===== src/rtl/lsu_mem_ctrl_if.sv =====
// Core/memory-side bus of the load/store controller: request/response handshake
// towards the memory stage and the word-only data memory port.
interface lsu_mem_ctrl_if #(
  parameter int XLEN = 32
) ();
  logic            req_valid;
  logic            req_ready;
  logic            req_we;
  logic [2:0]      req_funct3;
  logic [XLEN-1:0] req_addr;
  logic [XLEN-1:0] req_wdata;
  logic [XLEN-1:0] req_pc;
  logic            resp_valid;
  logic            resp_err;
  logic [XLEN-1:0] resp_rdata;
  logic            mem_we;
  logic [XLEN-1:0] mem_a;
  logic [XLEN-1:0] mem_wd;
  logic [XLEN-1:0] mem_pc;
  logic [XLEN-1:0] mem_rd;

  modport slave (
    input  req_valid, req_we, req_funct3, req_addr, req_wdata, req_pc, mem_rd,
    output req_ready, resp_valid, resp_err, resp_rdata, mem_we, mem_a, mem_wd, mem_pc
  );

  modport master (
    output req_valid, req_we, req_funct3, req_addr, req_wdata, req_pc, mem_rd,
    input  req_ready, resp_valid, resp_err, resp_rdata, mem_we, mem_a, mem_wd, mem_pc
  );
endinterface


===== src/rtl/lsu_mem_ctrl.sv =====
// Load/store controller: maps byte/half/word loads and stores onto a word-only
// memory, doing read-modify-write for sub-word stores.
module lsu_mem_ctrl #(
  parameter int XLEN        = 32,
  parameter bit CHECK_ALIGN = 1'b1
) (
  input logic          clk,
  input logic          reset,
  lsu_mem_ctrl_if.slave bus
);
  typedef enum logic [2:0] {
    IDLE   = 3'd0,
    LD     = 3'd1,
    RMW_RD = 3'd2,
    WR     = 3'd3,
    RESP   = 3'd4
  } state_t;

  state_t          state_r;
  logic [XLEN-1:0] addr_q;
  logic [XLEN-1:0] wdata_q;
  logic [XLEN-1:0] pc_q;
  logic [XLEN-1:0] merge_q;
  logic [2:0]      funct3_q;
  logic            we_q;
  logic            resp_valid_r;
  logic            resp_err_r;
  logic [XLEN-1:0] resp_rdata_r;

  logic            illegal_s;
  logic            misaligned_s;
  logic            err_s;
  logic [XLEN-1:0] addr_s;

  function automatic logic [31:0] load_extend(input logic [31:0] word, input logic [1:0] off,
                                              input logic [2:0] f3);
    logic [7:0]  b;
    logic [15:0] h;
    logic [31:0] r;
    case (off)
      2'd0:    b = word[7:0];
      2'd1:    b = word[15:8];
      2'd2:    b = word[23:16];
      default: b = word[31:24];
    endcase
    h = off[1] ? word[31:16] : word[15:0];
    case (f3)
      3'b000:  r = {{24{b[7]}}, b};
      3'b001:  r = {{16{h[15]}}, h};
      3'b100:  r = {24'd0, b};
      3'b101:  r = {16'd0, h};
      default: r = word;
    endcase
    return r;
  endfunction

  function automatic logic [31:0] merge_store(input logic [31:0] word, input logic [31:0] wdata,
                                              input logic [1:0] off, input logic [2:0] f3);
    logic [31:0] r;
    r = word;
    if (f3[1:0] == 2'b00) begin
      case (off)
        2'd0:    r[7:0]   = wdata[7:0];
        2'd1:    r[15:8]  = wdata[7:0];
        2'd2:    r[23:16] = wdata[7:0];
        default: r[31:24] = wdata[7:0];
      endcase
    end else if (f3[1:0] == 2'b01) begin
      if (off[1]) r[31:16] = wdata[15:0];
      else        r[15:0]  = wdata[15:0];
    end else begin
      r = wdata;
    end
    return r;
  endfunction

  // Request decode: legality, alignment and the address to capture
  always_comb begin
    addr_s       = bus.req_addr;
    misaligned_s = 1'b0;
    if (bus.req_we) begin
      illegal_s = (bus.req_funct3 >= 3'd3);
    end else begin
      illegal_s = (bus.req_funct3 == 3'b011) || (bus.req_funct3[2:1] == 2'b11);
    end
    case (bus.req_funct3[1:0])
      2'b01: begin
        misaligned_s = bus.req_addr[0];
        addr_s[0]    = 1'b0;
      end
      2'b10: begin
        misaligned_s = (bus.req_addr[1:0] != 2'b00);
        addr_s[1:0]  = 2'b00;
      end
      default: misaligned_s = 1'b0;
    endcase
    err_s = illegal_s || ((CHECK_ALIGN != 1'b0) && misaligned_s);
  end

  // Control FSM with captured request and registered response
  always_ff @(posedge clk) begin
    if (reset) begin
      state_r      <= IDLE;
      addr_q       <= '0;
      wdata_q      <= '0;
      pc_q         <= '0;
      merge_q      <= '0;
      funct3_q     <= 3'd0;
      we_q         <= 1'b0;
      resp_valid_r <= 1'b0;
      resp_err_r   <= 1'b0;
      resp_rdata_r <= '0;
    end else begin
      case (state_r)
        IDLE: begin
          if (bus.req_valid) begin
            addr_q   <= addr_s;
            wdata_q  <= bus.req_wdata;
            pc_q     <= bus.req_pc;
            funct3_q <= bus.req_funct3;
            we_q     <= bus.req_we;
            if (err_s) begin
              state_r      <= RESP;
              resp_valid_r <= 1'b1;
              resp_err_r   <= 1'b1;
              resp_rdata_r <= '0;
            end else if (!bus.req_we) begin
              state_r <= LD;
            end else if (bus.req_funct3[1:0] == 2'b10) begin
              state_r <= WR;
            end else begin
              state_r <= RMW_RD;
            end
          end
        end
        LD: begin
          resp_rdata_r <= load_extend(bus.mem_rd, addr_q[1:0], funct3_q);
          resp_valid_r <= 1'b1;
          state_r      <= RESP;
        end
        RMW_RD: begin
          merge_q <= merge_store(bus.mem_rd, wdata_q, addr_q[1:0], funct3_q);
          state_r <= WR;
        end
        WR: begin
          resp_valid_r <= 1'b1;
          state_r      <= RESP;
        end
        RESP: begin
          resp_valid_r <= 1'b0;
          resp_err_r   <= 1'b0;
          resp_rdata_r <= '0;
          state_r      <= IDLE;
        end
        default: state_r <= IDLE;
      endcase
    end
  end

  assign bus.req_ready  = (state_r == IDLE);
  assign bus.resp_valid = resp_valid_r;
  assign bus.resp_err   = resp_err_r;
  assign bus.resp_rdata = resp_rdata_r;
  // Reset gates the strobe combinationally so a write cannot land while aborting
  assign bus.mem_we     = (state_r == WR) && !reset;
  assign bus.mem_a      = {addr_q[XLEN-1:2], 2'b00};
  assign bus.mem_wd     = (we_q && (funct3_q[1:0] == 2'b10)) ? wdata_q : merge_q;
  assign bus.mem_pc     = pc_q;
endmodule


===== src/flat_wrapper.sv =====
// flat-port wrapper written by rule: the top's interface ports become plain ports
module lsu_mem_ctrl_flat 
#(
  parameter int XLEN        = 32,
  parameter bit CHECK_ALIGN = 1'b1
)
  (clk, reset, bus_req_valid, bus_req_we, bus_req_funct3, bus_req_addr, bus_req_wdata, bus_req_pc, bus_mem_rd, bus_req_ready, bus_resp_valid, bus_resp_err, bus_resp_rdata, bus_mem_we, bus_mem_a, bus_mem_wd, bus_mem_pc);
  lsu_mem_ctrl_if #(.XLEN(XLEN)) bus_i ();
  input logic clk;
  input logic reset;
  input wire logic [$bits(bus_i.req_valid)-1:0] bus_req_valid;
  input wire logic [$bits(bus_i.req_we)-1:0] bus_req_we;
  input wire logic [$bits(bus_i.req_funct3)-1:0] bus_req_funct3;
  input wire logic [$bits(bus_i.req_addr)-1:0] bus_req_addr;
  input wire logic [$bits(bus_i.req_wdata)-1:0] bus_req_wdata;
  input wire logic [$bits(bus_i.req_pc)-1:0] bus_req_pc;
  input wire logic [$bits(bus_i.mem_rd)-1:0] bus_mem_rd;
  output wire logic [$bits(bus_i.req_ready)-1:0] bus_req_ready;
  output wire logic [$bits(bus_i.resp_valid)-1:0] bus_resp_valid;
  output wire logic [$bits(bus_i.resp_err)-1:0] bus_resp_err;
  output wire logic [$bits(bus_i.resp_rdata)-1:0] bus_resp_rdata;
  output wire logic [$bits(bus_i.mem_we)-1:0] bus_mem_we;
  output wire logic [$bits(bus_i.mem_a)-1:0] bus_mem_a;
  output wire logic [$bits(bus_i.mem_wd)-1:0] bus_mem_wd;
  output wire logic [$bits(bus_i.mem_pc)-1:0] bus_mem_pc;
  assign bus_i.req_valid = bus_req_valid;
  assign bus_i.req_we = bus_req_we;
  assign bus_i.req_funct3 = bus_req_funct3;
  assign bus_i.req_addr = bus_req_addr;
  assign bus_i.req_wdata = bus_req_wdata;
  assign bus_i.req_pc = bus_req_pc;
  assign bus_i.mem_rd = bus_mem_rd;
  assign bus_req_ready = bus_i.req_ready;
  assign bus_resp_valid = bus_i.resp_valid;
  assign bus_resp_err = bus_i.resp_err;
  assign bus_resp_rdata = bus_i.resp_rdata;
  assign bus_mem_we = bus_i.mem_we;
  assign bus_mem_a = bus_i.mem_a;
  assign bus_mem_wd = bus_i.mem_wd;
  assign bus_mem_pc = bus_i.mem_pc;
  lsu_mem_ctrl #(.XLEN(XLEN), .CHECK_ALIGN(CHECK_ALIGN)) u_core (.clk(clk), .reset(reset), .bus(bus_i));
endmodule

===== config.mk =====
export PLATFORM = ihp-sg13g2
export DESIGN_NAME = lsu_mem_ctrl_flat
export DESIGN_NICKNAME = d
export VERILOG_FILES = /design/src/rtl/lsu_mem_ctrl_if.sv /design/src/rtl/lsu_mem_ctrl.sv /design/src/flat_wrapper.sv
export SDC_FILE = /design/constraint.sdc
export NUM_CORES = 1
export LEC_CHECK = 0
export BUFFER_PORTS_ARGS = -buffer_cell sg13g2_buf_2
export CAP_MARGIN = 40
export CORE_ASPECT_RATIO = 0.8
export CORE_UTILIZATION = 59
export CTS_CLUSTER_SIZE = 7
export DETAILED_ROUTE_END_ITERATION = 6
export PLACE_DENSITY_LB_ADDON = 0.1
export RECOVER_POWER = 50
export REMOVE_ABC_BUFFERS = 1
export SLEW_MARGIN = 40
export SYNTH_ARGS = -nofsm -noshare
export SYNTH_HDL_FRONTEND = slang
export SYNTH_SLANG_ARGS = --single-unit

===== constraint.sdc =====
create_clock -name clk -period 2.87 [get_ports clk]
set_input_delay 0.1435 -clock clk [delete_from_list [all_inputs] [get_ports clk]]
set_output_delay 0.1435 -clock clk [all_outputs]
set_load 0.03 [all_outputs]

===== ihp-sg13g2_excerpts/config.mk =====
# From ihp-sg13g2/config.mk (excerpt)
# A value set with ?= is a default, which the design's own settings replace.
export DONT_USE_CELLS += \
sg13g2_lgcp_1 \
sg13g2_sighold \
sg13g2_slgcp_1 \
sg13g2_dfrbp_2
export IO_PLACER_V ?= Metal2
export IO_PLACER_H ?= Metal3
export CORE_MARGIN ?= 17.5
export PLACE_DENSITY ?= 0.65
export MIN_ROUTING_LAYER    ?= Metal2
export MAX_ROUTING_LAYER    ?= Metal5

===== ihp-sg13g2_excerpts/tech.lef =====
# From ihp-sg13g2/lef/sg13g2_tech.lef (excerpt)
LAYER Metal2
  TYPE ROUTING ;
  DIRECTION VERTICAL ;
  PITCH 0.48 ;
  WIDTH 0.20 ;
END Metal2
LAYER Metal3
  TYPE ROUTING ;
  DIRECTION HORIZONTAL ;
  PITCH 0.42 ;
  WIDTH 0.20 ;
END Metal3
LAYER Metal4
  TYPE ROUTING ;
  DIRECTION VERTICAL ;
  PITCH 0.48 ;
  WIDTH 0.20 ;
END Metal4
LAYER Metal5
  TYPE ROUTING ;
  DIRECTION HORIZONTAL ;
  PITCH 0.42 ;
  WIDTH 0.20 ;
END Metal5
# From ihp-sg13g2/lef/sg13g2_stdcell.lef (excerpt)
SITE CoreSite
  CLASS CORE ;
  SIZE 0.48 BY 3.78 ;
END CoreSite

===== ihp-sg13g2_excerpts/setRC.tcl =====
# From ihp-sg13g2/setRC.tcl (excerpt)
# Resistance in kohm and capacitance in pF, per um of wire. Final timing uses extracted values instead.
set_layer_rc -layer Metal2 -resistance 2.53519E-03 -capacitance 1.69121E-04
set_layer_rc -layer Metal3 -resistance 1.54329E-03 -capacitance 1.82832E-04
set_layer_rc -layer Metal4 -resistance 6.31424E-04 -capacitance 1.66454E-04
set_layer_rc -layer Metal5 -resistance 6.84051E-04 -capacitance 8.57431E-05
set_wire_rc -signal -resistance 2.07259E-03 -capacitance 1.73072E-04
set_wire_rc -clock -resistance 2.48603E-03 -capacitance 1.44812E-04

===== ihp-sg13g2_excerpts/cells.lib =====
/* An excerpt, not the whole library; the values are those that the flow read. It holds, for a
   selection of cell families, the type with the most total area after synthesis (run 1). It also
   covers part of the worst setup path after synthesis (run 1). Delay tables are given for some arcs
   of that path, cut to the rows and columns near its slews and loads. Everything else is left out.
   */
/* ihp-sg13g2/lib/sg13g2_stdcell_typ_1p20V_25C.lib */
library (sg13g2_stdcell_typ_1p20V_25C) {
  delay_model : table_lookup;
  capacitive_load_unit (1,pf);
  leakage_power_unit : "1pW";
  time_unit : "1ns";
  voltage_unit : "1V";
  nom_temperature : 25;
  nom_voltage : 1.2;
  operating_conditions (sg13g2_stdcell_typ_1p20V_25C) {
    process : 1;
    temperature : 25;
    voltage : 1.2;
  }
  lu_table_template (TIMING_DELAY_7x7ds1) {
    variable_1 : input_net_transition;
    variable_2 : total_output_net_capacitance;
  }
  cell (sg13g2_a21oi_1) {
    area : 9.072;
    cell_leakage_power : 114.477;
    pin (Y) {
      direction : "output";
      function : "!((A1*A2)+B1)";
      timing () {
        related_pin : "A2";
        timing_sense : negative_unate;
        timing_type : combinational;
        cell_rise (TIMING_DELAY_7x7ds1) {
          index_1 ("0.0186, 0.0966");
          index_2 ("0.001, 0.0234");
          values ( \
            "0.0549455, 0.186451", \
            "0.0831245, 0.219637" \
          );
        }
      }
    }
    pin (A1) {
      direction : "input";
      capacitance : 0.00301392;
      rise_capacitance : 0.00298592;
      fall_capacitance : 0.00304192;
    }
    pin (A2) {
      direction : "input";
      capacitance : 0.00304949;
      rise_capacitance : 0.00309582;
      fall_capacitance : 0.00300316;
    }
    pin (B1) {
      direction : "input";
      capacitance : 0.00287829;
      rise_capacitance : 0.0029488;
      fall_capacitance : 0.00280779;
    }
  }
  cell (sg13g2_and2_2) {
    area : 10.8864;
    pin (X) {
      direction : "output";
      function : "(A*B)";
      timing () {
        related_pin : "B";
        timing_sense : positive_unate;
        timing_type : combinational;
        cell_rise (TIMING_DELAY_7x7ds1) {
          index_1 ("0.174, 0.3294");
          index_2 ("0.001, 0.0468");
          values ( \
            "0.144608, 0.224905", \
            "0.181627, 0.265615" \
          );
        }
      }
    }
    pin (A) {
      direction : "input";
      capacitance : 0.00253864;
      rise_capacitance : 0.00254264;
      fall_capacitance : 0.00253463;
    }
    pin (B) {
      direction : "input";
      capacitance : 0.00255322;
      rise_capacitance : 0.00261141;
      fall_capacitance : 0.00249503;
    }
  }
  cell (sg13g2_buf_16) {
    area : 45.36;
    pin (X) {
      direction : "output";
      function : "A";
      timing () {
        related_pin : "A";
        timing_sense : positive_unate;
        timing_type : combinational;
        cell_rise (TIMING_DELAY_7x7ds1) {
          index_1 ("0.0186, 0.0966, 0.174");
          index_2 ("0.001, 0.3744, 0.624");
          values ( \
            "0.0559696, 0.129942, 0.174003", \
            "0.09361, 0.168776, 0.212744", \
            "0.118026, 0.195208, 0.238981" \
          );
        }
      }
    }
    pin (A) {
      direction : "input";
      capacitance : 0.0170499;
      rise_capacitance : 0.0173358;
      fall_capacitance : 0.016764;
    }
  }
  cell (sg13g2_buf_8) {
    area : 23.5872;
    pin (X) {
      direction : "output";
      function : "A";
      timing () {
        related_pin : "A";
        timing_sense : positive_unate;
        timing_type : combinational;
        cell_fall (TIMING_DELAY_7x7ds1) {
          index_1 ("0.0186, 0.0966");
          index_2 ("0.001, 0.1872, 0.312");
          values ( \
            "0.0630408, 0.128584, 0.164302", \
            "0.100198, 0.166951, 0.202729" \
          );
        }
      }
    }
    pin (A) {
      direction : "input";
      capacitance : 0.00856578;
      rise_capacitance : 0.00870885;
      fall_capacitance : 0.00842272;
    }
  }
  cell (sg13g2_dfrbpq_1) {
    area : 48.9888;
    cell_leakage_power : 510.516;
    pin (Q) {
      direction : "output";
      function : "IQ";
      timing () {
        related_pin : "CLK";
        timing_sense : non_unate;
        timing_type : rising_edge;
        cell_fall (TIMING_DELAY_7x7ds1) {
          index_1 ("0.0186, 0.0966, 0.174");
          index_2 ("0.001, 0.0234");
          values ( \
            "0.154285, 0.209118", \
            "0.191894, 0.246853", \
            "0.217177, 0.272107" \
          );
        }
      }
    }
    pin (CLK) {
      direction : "input";
      capacitance : 0.00276968;
      rise_capacitance : 0.00296935;
      fall_capacitance : 0.00253673;
    }
    pin (D) {
      direction : "input";
      capacitance : 0.00141962;
      rise_capacitance : 0.00140953;
      fall_capacitance : 0.00142972;
    }
    pin (RESET_B) {
      direction : "input";
      capacitance : 0.00508666;
      rise_capacitance : 0.00509659;
      fall_capacitance : 0.00507838;
    }
    ff (IQ,IQN) {
      clear : "RESET_B'";
      clocked_on : "CLK";
      next_state : "D";
    }
  }
  cell (sg13g2_nand2_1) {
    area : 7.2576;
    cell_leakage_power : 81.2456;
    pin (Y) {
      direction : "output";
      function : "!(A*B)";
    }
    pin (A) {
      direction : "input";
      capacitance : 0.00288593;
      rise_capacitance : 0.00292764;
      fall_capacitance : 0.00284422;
    }
    pin (B) {
      direction : "input";
      capacitance : 0.00297812;
      rise_capacitance : 0.00309603;
      fall_capacitance : 0.0028602;
    }
  }
  cell (sg13g2_nand4_1) {
    area : 10.8864;
    pin (Y) {
      direction : "output";
      function : "!(A*B*C*D)";
      timing () {
        related_pin : "B";
        timing_sense : negative_unate;
        timing_type : combinational;
        cell_fall (TIMING_DELAY_7x7ds1) {
          index_1 ("0.0186, 0.0966");
          index_2 ("0.001, 0.0234");
          values ( \
            "0.0712232, 0.249198", \
            "0.0971045, 0.281225" \
          );
        }
      }
    }
    pin (A) {
      direction : "input";
      capacitance : 0.00287103;
      rise_capacitance : 0.00290247;
      fall_capacitance : 0.00283958;
    }
    pin (B) {
      direction : "input";
      capacitance : 0.00301034;
      rise_capacitance : 0.00310698;
      fall_capacitance : 0.00291369;
    }
    pin (C) {
      direction : "input";
      capacitance : 0.00302907;
      rise_capacitance : 0.00313842;
      fall_capacitance : 0.00291972;
    }
    pin (D) {
      direction : "input";
      capacitance : 0.00299934;
      rise_capacitance : 0.00312127;
      fall_capacitance : 0.00287742;
    }
  }
  cell (sg13g2_nor3_2) {
    area : 16.3296;
    pin (Y) {
      direction : "output";
      function : "!(A+B+C)";
      timing () {
        related_pin : "A";
        timing_sense : negative_unate;
        timing_type : combinational;
        cell_rise (TIMING_DELAY_7x7ds1) {
          index_1 ("0.0186, 0.0966");
          index_2 ("0.0468, 0.078, 0.1296");
          values ( \
            "0.274513, 0.411829, 0.638429", \
            "0.301871, 0.439684, 0.66699" \
          );
        }
      }
    }
    pin (A) {
      direction : "input";
      capacitance : 0.00575969;
      rise_capacitance : 0.00569391;
      fall_capacitance : 0.00582547;
    }
    pin (B) {
      direction : "input";
      capacitance : 0.0057518;
      rise_capacitance : 0.00575015;
      fall_capacitance : 0.00575344;
    }
    pin (C) {
      direction : "input";
      capacitance : 0.00557185;
      rise_capacitance : 0.00574315;
      fall_capacitance : 0.00540054;
    }
  }
  cell (sg13g2_o21ai_1) {
    area : 9.072;
    cell_leakage_power : 126.64;
    pin (Y) {
      direction : "output";
      function : "!((A1+A2)*B1)";
    }
    pin (A1) {
      direction : "input";
      capacitance : 0.00337155;
      rise_capacitance : 0.00346418;
      fall_capacitance : 0.00327892;
    }
    pin (A2) {
      direction : "input";
      capacitance : 0.0033406;
      rise_capacitance : 0.00352754;
      fall_capacitance : 0.00315366;
    }
    pin (B1) {
      direction : "input";
      capacitance : 0.00320963;
      rise_capacitance : 0.00329962;
      fall_capacitance : 0.00311964;
    }
  }
}

Cells and area after synthesis (run 1), for the excerpt's cell types
- instances and area (cell ; number ; area of all instances (um^2)):
    dfrbpq_1 ; 169 ; 8279.1
    nand2_1 ; 263 ; 1908.7
    a21oi_1 ; 145 ; 1315.4
    o21ai_1 ; 81 ; 734.8
    buf_8 ; 12 ; 283.0
    buf_16 ; 2 ; 90.7
    nand4_1 ; 2 ; 21.8
    nor3_2 ; 1 ; 16.3
    and2_2 ; 1 ; 10.9
    types not in the excerpt (27) ; 441 ; 4560.1
    total ; 1117 ; 17221.0

Cell delays on the worst setup path before layout (run 1)
No wires, ideal clock.
- path kind: register to register
- launch clock arrival: 0.0000 ns
- arc by arc (cell ; pins ; transitions ; input transition (ns) ; fanout ; load capacitance (pF) ; arc delay (ns) ; arrival at the output (ns)):
    dfrbpq_1 ; CLK -> Q ; rise -> fall ; 0.0000 ; 1 ; 0.0084 ; 0.1635 ; 0.1635
    buf_8 ; A -> X ; fall -> fall ; 0.0358 ; 6 ; 0.0223 ; 0.0787 ; 0.2422
    nor3_2 ; A -> Y ; fall -> rise ; 0.0245 ; 7 ; 0.0478 ; 0.2812 ; 0.5234
    and2_2 ; B -> X ; rise -> rise ; 0.3279 ; 1 ; 0.0173 ; 0.2112 ; 0.7346
    buf_16 ; A -> X ; rise -> rise ; 0.0604 ; 10 ; 0.0957 ; 0.0950 ; 0.8296
    buf_16 ; A -> X ; rise -> rise ; 0.0391 ; 10 ; 0.0310 ; 0.0718 ; 0.9015
    nand4_1 ; B -> Y ; rise -> fall ; 0.0226 ; 1 ; 0.0030 ; 0.0885 ; 0.9900
    a21oi_1 ; A2 -> Y ; fall -> rise ; 0.0738 ; 1 ; 0.0014 ; 0.0774 ; 1.0673
- arrival: 1.0673 ns
- required time: 2.7439 ns
- setup slack: 1.6765 ns

==> metrics.txt, run 1 <==
initial antenna violation count=0; final hold vios=0; WHS=18.28 ps; CP Capture Type=flop; FF/Latch Area=8279 µm²; CTS Buf Count=49; share of layout cells above drive strength 1=0.1277; wl on Metal2=25.00 mm; GR Util Metal4=0.005021; synth top area cells=dfrbpq_1 48%, nand2_1 11%, a21oi_1 7.6%; CP max stage cell=nor3_1; CP Launch Point=u_core.state_r[0]; Peak VDD IR=5.160 mV; Setup CP Type=flop to flop; die height=187.8 µm; die area=42,450 µm²; outcome=finished, violations left; final wirelength=48.91 mm; synthesized cell area=17,220 µm²; First DRT Iteration DRCs=741; final setup violation count=0; hold path cells=3; non-filler instance count after layout=1,692; Avg Inst Size Synth=15.42 µm²; Worst-Skew Late Latency=380 ps; Initial Util=0.5977; Net count, final=1,820; max-slew violations=0; clock skew=13.69 ps; GR Layer Usage Metal2=0.3862; pins over their fanout limit=1; DR WL Metal4=3.074 mm; Overflow after GRT=0; Std-Cell Rows=40; CP max stage delay=410 ps; dpl hpwl=35.63 mm; number of global-route vias before repair=9,958; most common cell after layout, fill and taps aside=nand2_1; pin count of the biggest net entering global routing=17; final worst path period share=0.7100; library cells used by synthesis=36; flops & latches, synth=169; DRC=0; most used routing layer=Metal2; Worst-Margin Slew=465.4 ps; worst reg-to-reg path cell count=8; Hold Path Origin=bus_req_addr[1]; core area=28,810 µm²; CTS resizes=0; first-pass GRT wire length=73.66 mm; violated checks=max-fanout violations; Worst Path Required=3090 ps; Chip Width=226.0 µm; static leakage=516.5 nW; most frequent cells in the layout=263 x nand2_1, 217 x buf_1, 169 x dfrbpq_1, 169 x tiehi, 165 x buf_2; Most common cell on crit path=buf_1; Crit path arrival time=2250 ps; Max-Cap Viols=0; CTS tree=done; ANT cells=0; CTS clock-pin slew for the worst setup and hold paths=30 ps; Metal3 GRT Util=0.2256; DR WL/cell=28.90 µm; port buffer count=264; leading area contributor after synthesis=dfrbpq_1; RSZ-0062 raised after global routing=no; iteration count of the initial detailed-routing pass=5; DR vias/cell=6.023; Synth Flop Type=dfrbpq_1; crit path launch type=flop; worst-path cell chain=nor3_1, and2_1, buf_1, buf_2, buf_1, buf_1, nand2_1, a21oi_1; CTS H-tree depth=5; Routability Congestion=0.5537; final worst path period need=2038 ps; post-CTS setup buffers=0; # fillers=1,170; Max clock buf depth=3; area of the multi-input gates=7270 µm²; Hold Crit Class=primary input to flop; Slew headroom=0.8144; Metal3 WL post-DR=20.73 mm; register area share after synthesis=0.4808; Taps Inserted=0; total global-route track usage=0.1499; clk sinks=169; crit-path max FO=8; Cells after Synth=1,117; Routed Antenna Nets=0; placed insts=1,531; Synth top area share=0.4808; I/O Pins=267; root buf cell=buf_8; max frequency=490.8 MHz; Reg2Reg Launch Point=u_core.state_r[0]; routed vias=10.19k; P per Cell Area=288.2 nW/µm²; Area growth syn-to-layout=35.47%; Synthesis Warnings=1
## where the power goes
part,internal (mW),switching [mW]
Sequential,3.36,0.0653
Clock,1.66,0.802
Combinational,0.316,0.515
Total,5.34,1.38
## worst max-delay path: cells and delay by family, from the launching register on
family | cells | cell delay (ps)
DFF | 1 | 220
and+or+nand+nor | 3 | 800
buffers and inverters | 4 | 720
AOI/OAI and AO/OA | 1 | 140
## sequential cells by signal (all words and copies together) (netlist names)
signal / cells
u_core.state_r: 3
u_core.merge_q: 32
u_core.wdata_q: 32
u_core.addr_q: 32
u_core.bus.resp_rdata: 32
u_core.bus.mem_pc: 32
u_core.bus.resp_err: 1
u_core.we_q: 1
u_core.funct3_q: 3
u_core.bus.resp_valid: 1
## per-layer routing
| metal | vias to the layer above | share of wire |
|---|---|---|
| Metal3 | 517 | 0.42 |
| Metal4 | 12 | 0.063 |
| Metal1 | 4908 | - |
| Metal5 | - | 0.0021 |
| Metal2 | 4754 | 0.51 |
## cell usage after synthesis (2+ instances only)
library cell / instances
buf_2: 45
inv_1: 43
nand3_1: 19
nor3_1: 18
and4_1: 2
and3_1: 15
nand3b_1: 10
mux2_1: 30
a22oi_1: 34
o21ai_1: 81
buf_1: 71
nand2b_1: 9
buf_8: 12
a21oi_1: 145
nor2b_1: 13
or2_1: 12
buf_4: 7
nand2_1: 263
buf_16: 2
a221oi_1: 42
or3_1: 3
a21o_1: 20
nor2_1: 9
and2_1: 28
nand4_1: 2
mux4_1: 2
dfrbpq_1: 169
nor2_2: 3
## logic make-up after synthesis
group	count (synthesis)	synth area share
flip-flops	169	0.4808
buffers and inverters	180	0.09482
other	2	0.0008429
multiplexers	32	0.03603
AO/OA/AOI/OAI	323	0.1915
AND/OR/NAND/NOR	411	0.1961
## layout make-up
cell class,count,area share
multi-input cells,766,0.3116
repair buffers,485,0.2037
clock buffers,49,0.06447
tie cells,171,0.05319
inverters,43,0.01003
flip-flops and latches,169,0.3548
clock inverters,9,0.002100
## per-stage QoR
| step | cell area (µm²) | setup WS (ps) | total power [mW] | TNS, ps | util |
|---|---|---|---|---|---|
| after floorplan | 17050 | -25.60 | 3.842 | -384.1 | - |
| after global placement | 20310 | 1362 | 4.165 | 0 | 0.7047 |
| after detailed placement | 20310 | 1227 | 4.182 | 0 | 0.7047 |
| after CTS | 23540 | 913.7 | 6.697 | 0 | 0.8170 |
| after global routing | 23330 | 619.9 | 6.890 | 0 | 0.8098 |
| final | 23330 | 832.3 | 6.723 | 0 | 0.8098 |
## worst paths after layout
| kind | slack [ps] | to |
|---|---|---|
| min | 20 | u_core.addr_q[1] |
| max reg2reg | 830 | u_core.addr_q[30] |
| max | 830 | u_core.addr_q[30] |
| min reg2reg | 290 | u_core.addr_q[24] |
## repair_timing
action                                  4_1_cts  5_1_grt
endpoints found under the setup margin        0        0
hold buffers                                103        0
hold endpoints to repair                    103        0
Power figures use the tool's default switching activity.
==> run 2, diff against run 1 <==
Settings changed: ABC_AREA set to 1, CORE_UTILIZATION 59 to 54.
Clock period 2.87 ns to 1.95 ns, I/O delays scaled along.
==> run 2 against run 1 <==
The flow still finishes with violations (max-fanout violations). Sequential power grew 56%. Clock power is 46% higher. Synthesized cell count fell by 0.36%. Global-route usage decreased by 1.7 points. Clock skew fell by 8.9 ps. Utilization fell by 3.0 points. Combinational power grew 130%. Synthesized area shrank 4.9%. Critical path type is now flop to primary output. Largest power group unchanged.
==> metrics.txt, run 2 <==
synthesized cell area=16,370 µm² (-4.9%); port buffer count=264 (unchanged); XOR/XNOR Fraction of Synth Area=0.0008865 (+0.0008865); WHS=30.26 ps (+11.98 ps); DR vias/cell=5.577 (-7.4%); iteration count of the initial detailed-routing pass=5 (unchanged); worst path bufs/invs=5 (+1); Final Power=10.85 mW (+61%); Most common cell on crit path=buf_1; non-filler instance count after layout=1,720 (+1.7%); Worst Hold End=u_core.merge_q[12]; max frequency=559.9 MHz; ANT cells=0 (unchanged); Initial Util=0.5571 (-0.04063); outcome=finished, violations left; CTS Buf Count=49 (unchanged); total global-route track usage=0.1331 (-0.01680); CTS H-tree depth=5 (unchanged); Synth Flop Type=dfrbpq_1; Synthesis Warnings=1 (unchanged); CP max stage delay=260 ps (-150 ps); placed insts=1,554 (+1.5%); root buf cell=buf_8; final core occ=0.7801 (-0.02970); First DRT Iteration DRCs=575 (-22%); Area growth syn-to-layout=40.02%; crit-path max FO=8 (unchanged); final worst path period share=0.9160; Worst-Skew Late Latency=370 ps (about the same); CP max stage cell=dfrbpq_1; DP Area=19,840 µm² (-2.3%); Overflow after GRT=0 (unchanged); die height=190.8 µm (+1.6%); CP Capture Type=primary output; library cells used by synthesis=30 (-17%); final setup violation count=0 (unchanged); Worst-Margin Slew=397.2 ps (-68.21 ps); violated checks=max-fanout violations; FF/Latch Area=8279 µm² (unchanged); register area share after synthesis=0.5056 (+0.02487); Reg2Reg Launch Point=u_core.addr_q[1]; reg-to-reg endpoint=u_core.bus.resp_rdata[5]; final worst setup slack=163.8 ps (-668.5 ps); area of the multi-input gates=6187 µm² (-15%); final hold vios=0 (unchanged); post-synthesis simple-gate area fraction=0.1283 (-0.06776); CTS resizes=0 (unchanged); final setup TNS=0 ps (unchanged); Compound-Gate Fraction of Synth Area=0.2495 (+0.05801); Hold Crit Class=primary input to flop; Worst Path Required=1850 ps (-1240 ps); Avg Inst Size Synth=14.71 µm² (-4.6%); DRC=0 (unchanged); Max-Cap Viols=0 (unchanged); die area=43,810 µm² (+3.2%); most frequent cells in the layout=221 x buf_1, 194 x o21ai_1, 183 x a21oi_1, 171 x buf_2; initial antenna violation count=0 (unchanged); worst reg-to-reg path cell count=9 (+1); pin count of the biggest net entering global routing=17 (unchanged); CTS clock-pin slew for the worst setup and hold paths=30 ps (about the same); leading area contributor after synthesis=dfrbpq_1; max-slew violations=0 (unchanged); synth top area cells=dfrbpq_1 51%, o21ai_1 11%, a21oi_1 10%; main combinational cell family by area after synthesis=compound AO/OA/AOI/OAI gates; clock skew=4.780 ps (-8.911 ps); most common cell in the netlist=o21ai_1; routed vias=9,592 (-5.9%); Cells after Synth=1,113 (-0.36%); DR WL/cell=26.07 µm (-9.8%); final wirelength=44.84 mm (-8.3%); flops & latches, synth=169 (unchanged); # fillers=1,309 (+12%); family with the most delay on the worst path=buffers and inverters; Crit path arrival time=1690 ps (-560 ps); Peak VDD IR=9.013 mV (+75%); Slew headroom=0.8416 (+0.02720); Hold Path Origin=bus_mem_rd[12]; Synth top area share=0.5056 (+0.02487); most common cell after layout, fill and taps aside=buf_1; core area=29,390 µm² (+2.0%); clk sinks=169 (unchanged); design area=22,930 µm² (-1.7%); Net count, final=1,848 (+1.5%); CTS tree=done; I/O Pins=267 (unchanged); P per Cell Area=473.4 nW/µm² (+64%); Routed Antenna Nets=0 (unchanged); pins over their fanout limit=1 (unchanged); Taps Inserted=0 (unchanged); first-pass GRT wire length=67.92 mm (-7.8%); number of global-route vias before repair=9,794 (-1.6%); Post-synth top cells=194 x o21ai_1, 183 x a21oi_1, 169 x dfrbpq_1; final worst path period need=1786 ps; multiplexer share of the synthesized area=0 (-0.03603); worst-path cell chain=buf_1, nand3_1, buf_2, buf_1, buf_1, o21ai_1, buf_2; hold path cells=4 (+1); dpl hpwl=34.00 mm (-4.6%); Setup CP Type=flop to primary output; static leakage=566.8 nW (+9.7%); pre-CTS WS=478.6 ps (-748.6 ps); Routability Congestion=0.5880 (+6.2%); Max clock buf depth=3 (unchanged); share of layout cells above drive strength 1=0.1372 (+0.009550); Chip Width=229.7 µm (+1.6%); RSZ-0062 raised after global routing=no; crit path launch type=flop; setup slack, reg-to-reg=270 ps (-560 ps); Std-Cell Rows=40 (unchanged)
==> run 2: cell types whose count changed after synthesis, moves of 14 or more <==
| cell | before | now |
|---|---|---|
| nand2_1 | 263 | 126 |
| o21ai_1 | 81 | 194 |
| inv_1 | 43 | 122 |
| a21oi_1 | 145 | 183 |
| nand3_1 | 19 | 54 |
| a221oi_1 | 42 | 11 |
| mux2_1 | 30 | 0 |
| and2_1 | 28 | 0 |
| nor2_1 | 9 | 36 |
| buf_2 | 45 | 29 |
| and3_1 | 15 | 1 |
==> run 2: area by class of cell <==
class                   count  area share
clock buffers              49     0.06560
clock inverters             9    0.002137
inverters                 128     0.03165
multi-input cells         693      0.2698
flip-flops and latches    169      0.3611
tie cells                 171     0.05413
repair buffers            501      0.2156
==> run 2: layer usage <==
metal   vias up  routed length [µm]  track usage
Metal3      313               19460       0.2110
Metal2     4395               23310       0.3274
Metal1     4884                   -            -
Metal5        -                   0            0
Metal4        0                2063     0.005336
==> run 2: repair_timing <==
action,CTS,global route
endpoints found under the hold margin,112,0
hold buffers,108,0
setup buffers,0,0
==> run 2: worst reg2reg max path, stage by stage, from the launching register on <==
cell and delay, ps:
dfrbpq_1 260, nand2_1 220, inv_1 180, nand2_1 130, inv_1 190, buf_1 230
a21oi_1 120, o21ai_1 60, nand2_1 80, a21oi_1 80
==> run 2: worst max-delay path by stage <==
stage	cells after the start	to	from	slack, ps
floorplan	6	u_core.funct3_q[0]	u_core.state_r[0]	-3380
global placement	9	u_core.bus.resp_rdata[25]	u_core.addr_q[0]	560
detailed placement	9	u_core.bus.resp_rdata[27]	u_core.addr_q[0]	480
CTS	7	bus_mem_wd[4]	u_core.funct3_q[1]	190
global route	7	bus_mem_wd[25]	u_core.funct3_q[1]	50
finish	7	bus_mem_wd[25]	u_core.funct3_q[1]	160
==> run 2: cell families (layout without fill, tap and decap cells) <==
logic type                after synthesis  in the layout
DFF                                   169            169
AOI/OAI and AO/OA                     431            431
xor gates and xnor gates                1              1
other                                   2            171
and+or+nand+nor                       261            261
buffers and inverters                 249            687
==> run 2: power by group <==
part,switching [mW],internal (mW)
clock,1.16,2.45
sequential,0.156,5.19
combinational,1.25,0.650
total,2.56,8.29
==> run 3, diff against run 2 <==
Settings changed: ABC_AREA 1 to unset, CORE_UTILIZATION 54 to 55.
==> run 3 against run 2 <==
The flow still finishes with violations (max-fanout violations). Worst setup slack lost 36 ps. First-iteration DRC count up 31%. Global-route usage is 0.82 points higher. Cell count is 0.29% lower. Wire length rose by 8.9%. Clock-buffer cell count did not move. Fmax is 2.0% lower. Via count up 3.4%. Critical path depth fell by 2. Critical path type unchanged.
==> metrics.txt, run 3 (synthesis gave the netlist of run 1 again) <==
outcome=finished, violations left; violated checks=max-fanout violations; Area growth syn-to-layout=37.26%; routed vias=9,922 (+3.4%); Hold Crit Class=primary input to flop; family with the most delay on the worst path=buffers and inverters; Crit path arrival time=1720 ps (+30 ps); number of global-route vias before repair=9,914 (+1.2%); Overflow after GRT=0 (unchanged); hold path cells=3 (-1); post-CTS setup buffers=0 (unchanged); DR vias/cell=5.785 (+3.7%); CP max stage cell=nand3b_1; die height=193.3 µm (+1.3%); Routability Congestion=0.5581 (-5.1%); Sw Pwr=2.032 mW (-21%); Sw Share=0.2050 (-0.03111); final worst path period need=1822 ps (+36.06 ps); final hold vios=0 (unchanged); share of layout cells above drive strength 1=0.1312 (-0.006014); Levels on crit path=5 (-2); worst path bufs/invs=3 (-2); CTS tree=done; Post-CTS Hold Buffers=116 (+7.4%); iteration count of the initial detailed-routing pass=5 (unchanged); Clk pwr share=0.365 (+0.033); Worst-Margin Slew=475.5 ps (+78.28 ps); Setup CP Type=flop to primary output; CP max stage delay=300 ps (+40 ps); final worst setup slack=127.8 ps (-36.06 ps); final worst path period share=0.9345 (+0.01849); root buf cell=buf_8; RSZ-0062 raised after global routing=no; CTS resizes=0 (unchanged); DRC=0 (unchanged); P_int=7.881 mW (-4.9%); worst reg-to-reg path cell count=6 (-3); crit path launch type=flop; max-slew violations=0 (unchanged); dpl hpwl=35.47 mm (+4.3%); Logic pwr share=0.126 (-0.049); max frequency=548.8 MHz (-2.0%); pins over their fanout limit=1 (unchanged); CP Capture Type=primary output; Worst Path Required=1850 ps (about the same); pin count of the biggest net entering global routing=17 (unchanged); final core occ=0.7732 (-0.006873); setup slack, reg-to-reg=260 ps (about the same); most common cell after layout, fill and taps aside=nand2_1; Routed Antenna Nets=0 (unchanged); static leakage=605.4 nW (+6.8%); Final Power=9.914 mW (-8.7%); total global-route track usage=0.1413 (+0.008164); Max clock buf depth=3 (unchanged); I/O Pins=267 (unchanged); CTS H-tree depth=5 (unchanged); clk sinks=169 (unchanged); Initial Util=0.5633 (+0.006191); Taps Inserted=0 (unchanged); core area=30,570 µm² (+4.0%); Worst-Skew Late Latency=370 ps (about the same); ANT cells=0 (unchanged); worst-path cell chain=nand3b_1, buf_1, buf_1, o21ai_1, buf_2; clock skew=6.751 ps (+1.971 ps); port buffer count=264 (unchanged); pre-CTS WS=502.5 ps (+23.91 ps); initial antenna violation count=0 (unchanged); Net count, final=1,843 (-0.27%); First DRT Iteration DRCs=751 (+31%); first-pass GRT wire length=72.29 mm (+6.4%); Slew headroom=0.8104 (-0.03122); crit-path max FO=8 (unchanged); final setup violation count=0 (unchanged); Seq pwr share=0.509 (+0.016); Max-Cap Viols=0 (unchanged); DR WL/cell=28.47 µm (+9.2%); CTS clock-pin slew for the worst setup and hold paths=30 ps (about the same); Chip Width=232.8 µm (+1.4%); P per Cell Area=419.4 nW/µm² (-11%); Most common cell on crit path=buf_1; final wirelength=48.83 mm (+8.9%); most frequent cells in the layout=263 x nand2_1, 221 x buf_1, 171 x buf_2, 169 x dfrbpq_1, 169 x tiehi; WHS=20.96 ps (-9.304 ps); die area=45,000 µm² (+2.7%); CTS Buf Count=49 (unchanged); Std-Cell Rows=41 (+2.5%); Peak VDD IR=11.10 mV (+23%)
run 3: cell count changes in the layout (fill, tap and decap cells not counted), moves of 30 or more:
cell / change
a221oi_1: +31
nand2_1: +136
o21ai_1: -113
a21oi_1: -38
mux2_1: +30
inv_1: -81
nand3_1: -35
nor2_1: -30
run 3: power by group through the flow:
stage | sequential [mW] | clock, mW | combinational, mW
finish | 5.05 | 3.62 | 1.25
global route | 5.06 | 3.78 | 1.35
CTS | 5.05 | 3.62 | 1.24
detailed placement | 5.08 | 0 | 1.08
global placement | 5.08 | 0 | 1.07
floorplan | 5.18 | 0 | 0.479
run 3: path summary, 6_finish.rpt:
check | end | startpoint
max reg2reg | u_core.addr_q[5] | u_core.state_r[0]
min | u_core.merge_q[27] | bus_mem_rd[27]
max | bus_mem_wd[13] | u_core.funct3_q[1]
min reg2reg | u_core.bus.mem_pc[22] | u_core.bus.mem_pc[22]
run 3: per-layer routing:
layer   global-route usage  part of all wire  wire length, µm  vias up
Metal1                   -                 -                -     4954
Metal2              0.3673              0.53            25910     4552
Metal3              0.2105              0.42            20410      406
Metal4            0.007171             0.050             2466       10
Metal5                   0            0.0011               56        -
run 3: layout make-up:
cell class | instances | area (µm²)
Sequential cell | 169 | 8279
Multi-Input combinational cell | 766 | 7283
Fill cell | 1341 | 6935
Timing Repair Buffer | 508 | 5049
Clock buffer | 49 | 1504
Tie cell | 171 | 1241
Inverter | 43 | 234.1
Clock inverter | 9 | 48.99
run 3: per-stage QoR:
step	std cells	instance area, µm²	TNS, ps
after floorplan	1149	17050	-76940
after global placement	1541	20390	0
after global routing	1715	23640	0
after CTS	1715	23830	0
after detailed placement	1541	20390	0
final	1715	23640	0
run 3: tightest hold or removal path, stage by stage:
cell and delay (ps):
buf_2 90, a221oi_1 80, a21oi_1 50
